$ cat config.mk
export PLATFORM = ihp-sg13g2
export DESIGN_NAME = bsg_reduce_segmented_seq
export DESIGN_NICKNAME = d
export VERILOG_FILES = /design/src/rtl/bsg_reduce_segmented_seq.sv
export SDC_FILE = /design/constraint.sdc
export NUM_CORES = 1
export LEC_CHECK = 0
export ABC_CLOCK_PERIOD_IN_PS = 1500
export BUFFER_PORTS_ARGS = -buffer_cell sg13g2_buf_1
export CAP_MARGIN = 20
export CORE_AREA = 22 22 85 88
export DETAILED_ROUTE_END_ITERATION = 16
export DIE_AREA = 0 0 107 110
export GPL_TIMING_DRIVEN = 1
export HOLD_SLACK_MARGIN = 0.15
export PLACE_DENSITY = 0.3
export SETUP_SLACK_MARGIN = 0.5
export SYNTH_ARGS = -nofsm -noshare
export SYNTH_HDL_FRONTEND = slang
export SYNTH_SLANG_ARGS = --single-unit
$ cat constraint.sdc
create_clock -name clk_i -period 1.5 [get_ports clk_i]
set_input_delay 0.15 -clock clk_i [delete_from_list [all_inputs] [get_ports clk_i]]
set_output_delay 0.15 -clock clk_i [all_outputs]
set_load 0.05 [all_outputs]
$ cat src/rtl/bsg_reduce_segmented_seq.sv
// bsg_reduce_segmented_seq: multi-cycle segmented xor/and/or/nor reducer
// that sweeps a shared datapath segs_per_cycle_p segments per cycle.
module bsg_reduce_segmented_seq #(
  parameter int segments_p = 1,
  parameter int segment_width_p = 1,
  parameter int segs_per_cycle_p = 1
) (
  input  logic                                  clk_i,
  input  logic                                  reset_i,
  input  logic                                  v_i,
  input  logic [segments_p*segment_width_p-1:0] data_i,
  input  logic [1:0]                            op_i,
  output logic                                  ready_o,
  output logic                                  v_o,
  output logic [segments_p-1:0]                 o,
  input  logic                                  yumi_i
);
  localparam int passes = (segments_p + segs_per_cycle_p - 1) / segs_per_cycle_p;
  localparam int cw = passes > 1 ? $clog2(passes) : 1;
  localparam int dw = segments_p * segment_width_p;
  localparam int pw = passes * segs_per_cycle_p * segment_width_p;
  localparam logic [1:0] idle_s = 2'd0, busy_s = 2'd1, done_s = 2'd2;
  logic [1:0] state;
  logic [cw-1:0] cnt;
  logic [dw-1:0] data_r;
  logic [1:0] op_r;
  logic [pw-1:0] pad;
  logic [segs_per_cycle_p-1:0] lane;
  logic [segments_p-1:0] o_n;
  logic last;
  function automatic logic red(input logic [segment_width_p-1:0] s, input logic [1:0] op);
    return op == 2'd0 ? ^s : op == 2'd1 ? &s : op == 2'd2 ? |s : ~|s;
  endfunction
  assign ready_o = state == idle_s;
  assign v_o = state == done_s;
  assign last = cnt == cw'(passes - 1);
  // zero padding keeps the final pass's spare lanes in range; they are never written to o
  always_comb begin
    pad = '0;
    pad[dw-1:0] = data_r;
    lane = '0;
    for (int l = 0; l < segs_per_cycle_p; l++)
      lane[l] = red(pad[(int'(cnt) * segs_per_cycle_p + l) * segment_width_p +: segment_width_p], op_r);
    o_n = o;
    for (int j = 0; j < segments_p; j++)
      if (cnt == cw'(j / segs_per_cycle_p)) o_n[j] = lane[j % segs_per_cycle_p];
  end
  always_ff @(posedge clk_i or posedge reset_i)
    if (reset_i) begin
      state <= idle_s;
      cnt <= '0;
      o <= '0;
      data_r <= '0;
      op_r <= '0;
    end else if (state == idle_s) begin
      if (v_i) begin
        data_r <= data_i;
        op_r <= op_i;
        cnt <= '0;
        o <= '0;
        state <= busy_s;
      end
    end else if (state == busy_s) begin
      o <= o_n;
      cnt <= last ? '0 : cnt + 1'b1;
      state <= last ? done_s : busy_s;
    end else if (yumi_i) begin
      state <= idle_s;
    end
  if (segments_p < 1) $error("segments_p must be >= 1");
  if (segment_width_p < 1) $error("segment_width_p must be >= 1");
  if (segs_per_cycle_p < 1 || segs_per_cycle_p > segments_p) $error("segs_per_cycle_p must be in 1..segments_p");
  yumi_check: assert property (@(posedge clk_i) disable iff (reset_i) yumi_i |-> v_o)
    else $error("yumi_i asserted while v_o is low");
endmodule

==> impl_metrics.yaml, run 1 <==
synth:
  syn_inst: 22
  mappedNetlistArea_um2: 466
  avgSynthCellArea_um2: 21.2
  synth_cell_types: 12
  yosysSeqAreaShare_pct: 63.0
  synth_seq_cells: 6
  ys_warn_count: 1
  synth_nets: 29
global_route:
  use_metal3_pct: 3.18
  grtUsagemetal2_pct: 1.23
  grt_pass1_wl_mm: 1.30
  grt.total_usage_pct: 1.17
  antenna_found_initial: 0
  grt_overflow: 0
  grt_start_max_net_pins: 7
  use_metal4_pct: 0
  top_usage_layer: "Metal3"
  grt_pass1_vias: 223
sta:
  tns_ns: 0
  fin_ws_ns: 0.644
  rsz0062_at_grt: "false"
  tightest_slew_ns: 0.233
  slew_headroom_pct: 90.7
  drv_fanout: 0
  fin_crit_ns: 0.856
  fmax_mhz: 1170
  slew_viol_final: 0
  hold_viol: 0
  setup_viol: 0
  min_period_over_period_pct: 57.1
  finClkSkew_ns: 0.0000735
clock_network:
  cts.clk_slew.worst_paths_ns: 0.04
  cts_buffer_depth: 2
  clock_latency_ns: 0.14
  htree_levels: 1
  hold_buffers: 0
  cts_setup_buffers: 0
  cts_buffers: 3
  clock_sinks: 6
  cts_resized: 0
  cts_root_buf: "buf_2"
  cts_tree: "built"
power:
  vdd_drop_max_uv: 3920
  p_per_area_nw_per_um2: 1120
  power.leakage_nw: 218
place:
  post-place-ws_ns: 0.798
  globalplace.congestion: 0.487
  placed_area_um2: 532
  portBuffers: 9
detailed_routing:
  vias: 191
  first_iter_violations: 4
  avgViaCountPerCell: 5.62
  avgRoutedWirePerCell_um: 25.3
  drc: 0
  drt_pass1_iterations: 2
  drt-total-wl_um: 861
  detail-route-antenna-nets: 0
min_path:
  hp-class: "primary input to flip-flop"
  holdPathStages: 2
layout:
  layout-drive-gt1-share_pct: 14.7
  finalInstanceArea_um2: 559
  utilization_pct: 13.8
  multiInputGateArea_um2: 167
  fillCellCount: 310
  seqCellArea_um2: 294
  final_cell_mix: "buf_1 (9), dfrbpq_1 (6), mux2_1 (3), o21ai_1 (3), buf_2 (3)"
  syn_to_final_growth_pct: 19.8
  antennaDiodeCount: 0
  final_nets: 43
  layout_commonest_cell: "buf_1"
floorplan:
  die_x_um: 107
  taps: 0
  die_y_um: 110
  ios: 10
  start_util_pct: 11.5
  core-area_um2: 4040
  dieArea_um2: 11800
  rows: 17
worst_setup_path:
  critPathCaptureType: "output pin"
  cp.arrival_ns: 0.71
  crit_required_ns: 1.35
  cp-start-kind: "flip-flop"
  r2r_cells: 3
  cp_max_fo: 6
  path_class: "flip-flop to output pin"
run:
  max_cap_viol_count: 0
outcome:
  outcome: "finished clean"
## registers in the layout (all words and copies together), names as in the netlist
name / cells
o: 1
data_r: 1
op_r: 2
state: 2
## synthesized netlist by cell type
library cell,n,area (um2)
dfrbpq_1,6,294
mux2_1,3,54.4
o21ai_1,3,27.2
nand2_1,2,14.5
a21oi_1,1,9.07
inv_1,1,5.44
nand2_2,1,10.9
nand2b_1,1,9.07
nor2_1,1,7.26
nor2_2,1,10.9
nor2b_1,1,9.07
xor2_1,1,14.5
## final timing paths
check / from / end / slack, ns
worst min register to register: o / o / 0.29
min in group asynchronous: reset_i / op_r[1] / 0.33
worst max register to register: state[1] / op_r[0] / 0.80
worst max-delay path: state[1] / v_o / 0.64
max in group asynchronous: reset_i / o / 1.15
worst min-delay path: yumi_i / state[1] / 0.17
## stage by stage
step | power [W] | cells | hold WS [ns]
finish | 0.000623 | 34 | 0.173
global route | 0.000653 | 34 | 0.183
CTS | 0.000630 | 34 | 0.172
detailed placement | 0.000557 | 31 | 0.287
global placement | 0.000561 | 31 | 0.299
floorplan | 0.000509 | 22 | 0.230
## cell type report
class,count,share of cell area [%]
clock buffer,3,4.87
multi-input combinational,15,29.9
timing repair buffer,9,11.7
inverter,1,0.974
sequential,6,52.6
## cell families (layout without fill, tap and decap cells)
group | count (synthesis) | after routing | synth area share [%]
xor gates and xnor gates | 1 | 1 | 3.11
AOI/OAI and AO/OA | 4 | 4 | 7.78
and+or+nand+nor | 7 | 7 | 13.2
DFF | 6 | 6 | 63.0
buffers and inverters | 1 | 13 | 1.17
muxes | 3 | 3 | 11.7
## metal layers
metal | routed length (um) | share of wire (%) | up-vias
Metal5 | 0 | 0 | -
Metal1 | - | - | 102
Metal4 | 0 | 0 | 0
Metal3 | 619 | 72 | 0
Metal2 | 242 | 28 | 89
## report_power, final
part / switching, W / total [W] / internal [W]
sequential: 0.0000363 / 0.000355 / 0.000318
combinational: 0.000117 / 0.000194 / 0.0000768
clock: 0.0000352 / 0.0000746 / 0.0000392
total: 0.000188 / 0.000623 / 0.000434
## critical path, stage by stage, from the launching register on
cell and delay, ns:
dfrbpq_1 0.23, nor2b_1 0.12, buf_1 0.21
Power figures use the tool's default switching activity.
==> inputs of run 2 (changes only) <==
--- a/config.mk
+++ b/config.mk
@@ -5,7 +5,8 @@
 export SDC_FILE = /design/constraint.sdc
 export NUM_CORES = 1
 export LEC_CHECK = 0
-export ABC_CLOCK_PERIOD_IN_PS = 1500
+export ABC_AREA = 1
+export ABC_CLOCK_PERIOD_IN_PS = 800
 export BUFFER_PORTS_ARGS = -buffer_cell sg13g2_buf_1
 export CAP_MARGIN = 20
 export CORE_AREA = 22 22 85 88
==> constraint.sdc (replaced) <==
create_clock -name clk_i -period 0.8 [get_ports clk_i]
set_input_delay 0.08 -clock clk_i [delete_from_list [all_inputs] [get_ports clk_i]]
set_output_delay 0.08 -clock clk_i [all_outputs]
set_load 0.05 [all_outputs]
==> run 2 against run 1 <==
Net effect:
- via count grew 26%
- sequential cell count is the same
- final cell count grew 47%
- routed wire length grew 18%
- register-to-register slack lost 0.66 ns
- sequential share of layout area shrank 10 points
- clock power grew 120%
- combinational power grew to 3.0 times the previous value
- non-clock buffer count grew 6
==> impl_metrics.yaml, run 2 <==
outcome:
  outcome: "finished clean"
place:
  portBuffers: 9
  dp_hpwl_um: 775
  globalplace.congestion: 0.471
  placed_area_um2: 566
power:
  vdd_drop_max_uv: 10800
  power.leakage_nw: 210
  p_total_w: 0.00140
  p_per_area_nw_per_um2: 2000
global_route:
  grt_pass1_vias: 269
  grt_overflow: 0
  antenna_found_initial: 0
  grt_start_max_net_pins: 8
  grt_pass1_wl_mm: 1.62
  grt.total_usage_pct: 1.40
synth:
  avgSynthCellArea_um2: 15.8
  synthTopCellsByArea: "dfrbpq_1 (60%), nand2_1 (10%), o21ai_1 (7.4%)"
  synth_most_common_cell: "nand2_1"
  yosysSeqAreaShare_pct: 60.0
  syn_inst: 31
  netlist_top_cells_count: "nand2_1 (7), dfrbpq_1 (6), inv_1 (5)"
  synth_seq_cells: 6
  synth_nets: 38
  yosysTopAreaCellShare_pct: 60.0
  synth_cell_types: 10
  synth_top_area_cell: "dfrbpq_1"
  synthFlopType: "dfrbpq_1"
  ys_warn_count: 1
  mappedNetlistArea_um2: 490
sta:
  tightest_slew_ns: 0.107
  rsz0062_at_grt: "true"
  min_period_over_period_pct: 83.0
  fmax_mhz: 1510
  slew_headroom_pct: 95.7
  fin_crit_ns: 0.664
  drv_fanout: 0
  tns_ns: 0
  hold_viol: 0
  slew_viol_final: 0
  finClkSkew_ns: 0.00129
  setup_viol: 0
worst_setup_path:
  path_class: "flip-flop to output pin"
  cp_slowest_cell: "dfrbpq_2"
  critPathTopFamily: "flip-flops"
  cp_cell_sequence: "buf_1, nor2_2, buf_8"
  cp-start-kind: "flip-flop"
  cpPeakStageDelay_ns: 0.19
  cp_max_fo: 3
  cp.arrival_ns: 0.58
  critPathBufInv: 2
  cp_num_cells: 3
  critPathCaptureType: "output pin"
  r2r_cells: 3
  crit_required_ns: 0.72
layout:
  fillCellCount: 309
  antennaDiodeCount: 0
  reg.largest.list: "op_r x2, state x2"
  layout_commonest_cell: "buf_1"
  layout-drive-gt1-share_pct: 32.0
  finalInstanceArea_um2: 702
  final_nets: 58
  syn_to_final_growth_pct: 43.3
  final_cell_mix: "buf_1 (12), nand2_1 (7), inv_1 (4), o21ai_1 (4), buf_2 (4)"
floorplan:
  rows: 17
  ios: 10
  start_util_pct: 12.1
  core-area_um2: 4040
  die_x_um: 107
  die_y_um: 110
  dieArea_um2: 11800
  taps: 0
clock_network:
  clock_latency_ns: 0.14
  cts_root_buf: "buf_2"
  cts_buffers: 3
  cts_buffer_depth: 2
  clock_sinks: 6
  cts_tree: "built"
  htree_levels: 1
  cts.clk_slew.worst_paths_ns: 0.04
detailed_routing:
  drt_pass1_iterations: 2
  avgRoutedWirePerCell_um: 20.3
  avgViaCountPerCell: 4.82
  detail-route-antenna-nets: 0
  vias: 241
  first_iter_violations: 3
  drt-total-wl_mm: 1.02
  drc: 0
min_path:
  hp-class: "primary input to flip-flop"
  holdPathStages: 3
run:
  max_cap_viol_count: 0
-- run 2: cell count changes after synthesis, moves of 2 or more --
cell,change
mux2_1,-3
nand2_1,+5
nand3_1,+2
inv_1,+4
-- run 2: logic make-up (layout without fill, tap and decap cells) --
kind of cell	after synthesis	after routing	synth area share, %
compound gates	6	6	11.1
flops	6	6	60.0
simple gates	14	14	23.3
buf+inv	5	24	5.56
-- run 2: worst paths after layout --
kind | from | slack [ns] | end
max | state[0] | 0.14 | v_o
min | op_i[0] | 0.09 | op_r[0]
max reg2reg | state[0] | 0.14 | op_r[0]
min reg2reg | op_r[0] | 0.31 | op_r[0]
max in group asynchronous | reset_i | 0.59 | data_r
min in group asynchronous | reset_i | 0.19 | state[0]
-- run 2: tightest hold or removal path, cell delays in order --
cell     delay [ns]
buf_1          0.05
inv_1          0.03
o21ai_1        0.05
-- run 2: repair_timing --
item | 4_1_cts | 5_1_grt
endpoints found under the hold margin | 5 | 5
pin swaps | 3 | 5
resized for setup | 11 | 1
setup buffers | 4 | 2
cloned | 0 | 0
endpoints found under the setup margin | 9 | 9
-- run 2: cell type report --
class,count,area (um2),area share (%)
flip-flops and latches,6,299,42.6
multi-input cells,20,180,25.6
repair buffers,15,160,22.7
clock buffers,4,34.5,4.91
inverters,5,29.0,4.13
-- run 2: where the power goes --
group	total (W)	internal, W	switching (W)
clock network	0.000161	0.0000877	0.0000731
logic	0.000578	0.000274	0.000303
registers	0.000663	0.000605	0.0000582
total	0.00140	0.000967	0.000435
-- run 2: per-stage QoR --
stage	setup WS, ns	utilization, %	hold slack, ns	std cells
after floorplan	0.0188	-	0.160	31
final	0.136	17.4	0.0942	50
after CTS	0.124	17.0	0.0878	48
after detailed placement	0.152	14.0	0.247	40
after global placement	0.158	14.0	0.255	40
after global routing	0.0644	17.4	0.0855	50
-- run 2: layer usage --
metal / vias to the layer above / global-route usage, % / routed length [um]
Metal1: 140 / - / -
Metal2: 101 / 2.70 / 444
Metal5: - / 0 / 0
Metal3: 0 / 2.87 / 571
Metal4: 0 / 0 / 0
==> inputs of run 3 (changes only) <==
--- a/config.mk
+++ b/config.mk
@@ -5,7 +5,7 @@
 export SDC_FILE = /design/constraint.sdc
 export NUM_CORES = 1
 export LEC_CHECK = 0
-export ABC_AREA = 1
+export ABC_AREA = 0
 export ABC_CLOCK_PERIOD_IN_PS = 800
 export BUFFER_PORTS_ARGS = -buffer_cell sg13g2_buf_1
 export CAP_MARGIN = 20
==> run 3 against run 2 <==
Net effect:
- total power increased by 5.1%
- via count decreased by 4.1%
- largest cell class unchanged
- clock power about the same
- register-to-register slack got worse by 0.02 ns
- highest routed layer is now Metal4
- combinational power increased by 12%
- first-iteration DRC count increased to 3.3 times the previous value
- non-clock buffer count increased by 4
- worst hold slack improved by 0.023 ns
- final cell count decreased by 10%
==> impl_metrics.yaml, run 3 (synthesis gave the netlist of run 1 again) <==
outcome:
  outcome: "finished clean"
floorplan:
  rows: 17
  die_x_um: 107
  taps: 0
  core-area_um2: 4040
  die_y_um: 110
  start_util_pct: 11.5
  dieArea_um2: 11800
  ios: 10
sta:
  fin_crit_ns: 0.681
  fmax_mhz: 1470
  drv_fanout: 0
  finClkSkew_ns: 0.00365
  tightest_slew_ns: 0.0994
  hold_viol: 0
  slew_headroom_pct: 96.0
  whs_ns: 0.117
  setup_viol: 0
  min_period_over_period_pct: 85.1
  tns_ns: 0
  slew_viol_final: 0
  rsz0062_at_grt: "true"
clock_network:
  clock_sinks: 6
  htree_levels: 1
  cts_tree: "built"
  clock_latency_ns: 0.14
  cts_buffers: 3
  cts_buffer_depth: 2
  cts.clk_slew.worst_paths_ns: 0.04
  cts_root_buf: "buf_2"
global_route:
  grt_pass1_wl_mm: 1.57
  grt_start_max_net_pins: 7
  antenna_found_initial: 0
  grt.total_usage_pct: 1.40
  grt_pass1_vias: 243
  grt_overflow: 0
layout:
  final_cell_mix: "buf_1 (15), buf_2 (4)"
  fillCellCount: 303
  layout-drive-gt1-share_pct: 37.8
  antennaDiodeCount: 0
  layout_commonest_cell: "buf_1"
  final_nets: 53
  reg.largest.list: "op_r x2, state x2"
  syn_to_final_growth_pct: 53.7
detailed_routing:
  avgViaCountPerCell: 5.13
  drt_pass1_iterations: 4
  drc: 0
  drt-total-wl_mm: 1.09
  avgRoutedWirePerCell_um: 24.2
  vias: 231
  first_iter_violations: 10
  detail-route-antenna-nets: 0
min_path:
  min_to: "state[1]"
  hp-class: "primary input to flip-flop"
  worstHoldStart: "yumi_i"
  holdPathStages: 2
power:
  power.leakage_nw: 211
  p_per_area_nw_per_um2: 2060
  vdd_drop_max_uv: 18800
place:
  globalplace.congestion: 0.489
  portBuffers: 9
worst_setup_path:
  path_class: "flip-flop to flip-flop"
  r2r_cells: 3
  cp_max_fo: 4
  timing.rr.start: "state[0]"
  cp-start-kind: "flip-flop"
  regToRegSetupSlack_ns: 0.12
  cp.arrival_ns: 0.71
  critPathCaptureType: "flip-flop"
  r2r_end: "op_r[0]"
  crit_required_ns: 0.83
run:
  max_cap_viol_count: 0
[run 3: changes by cell type in the layout (fill, tap and decap cells not counted), sizes merged]
cell,delta
a21oi,-1
nand2b,+1
mux2,+3
inv,-4
nand2,-5
o21ai,-1
nor2,-1
nand3,-2
buf,+4
xor2,+1
[run 3: per-layer routing]
metal	vias to the layer above	track usage, %	wire length, um
Metal1	123	-	-
Metal2	103	2.41	438
Metal3	5	3.09	629
Metal4	0	0	24
Metal5	-	0	0
[run 3: how the worst max path moves through the flow]
stage	startpoint	to	slack (ns)
floorplan	state[0]	data_r	0.001
global placement	state[1]	op_r[1]	0.13
detailed placement	state[0]	op_r[1]	0.14
CTS	state[1]	op_r[0]	0.13
global route	state[0]	op_r[0]	0.08
finish	state[0]	op_r[0]	0.12
[run 3: worst max-delay path, cell delays in order, from the launching register on]
cell and delay [ns]:
dfrbpq_2 0.20, nor2_2 0.10, nand2_2 0.11, mux2_1 0.16
[run 3: area by class of cell]
type / count / area [um2] / share of cell area [%]
Multi-Input combinational cell: 15 / 180 / 25.1
Clock buffer: 4 / 34.5 / 4.81
Timing Repair Buffer: 19 / 196 / 27.3
Inverter: 1 / 7.26 / 1.01
Sequential cell: 6 / 299 / 41.8
[run 3: power breakdown]
part	total [W]	switching [W]	internal, W
Sequential	0.000666	0.0000576	0.000608
Combinational	0.000649	0.000307	0.000342
Clock	0.000159	0.0000709	0.0000877
Total	0.00147	0.000436	0.00104
[run 3: timing repair]
action	4_1_cts	5_1_grt
resized for setup	11	2
setup buffers	9	1
endpoints found under the setup margin	9	9
pin swaps	3	4
hold endpoints to repair	5	5
[run 3: through the flow]
step / std cells / utilization (%) / worst slack (ns) / total power [W] / instance area (um2)
finish: 45 / 17.7 / 0.119 / 0.00147 / 717
global route: 45 / 17.7 / 0.0834 / 0.00155 / 717
CTS: 44 / 17.3 / 0.131 / 0.00145 / 700
detailed placement: 31 / 13.3 / 0.144 / 0.00105 / 539
global placement: 31 / 13.3 / 0.130 / 0.00106 / 539
floorplan: 22 / - / 0.00140 / 0.000965 / 474
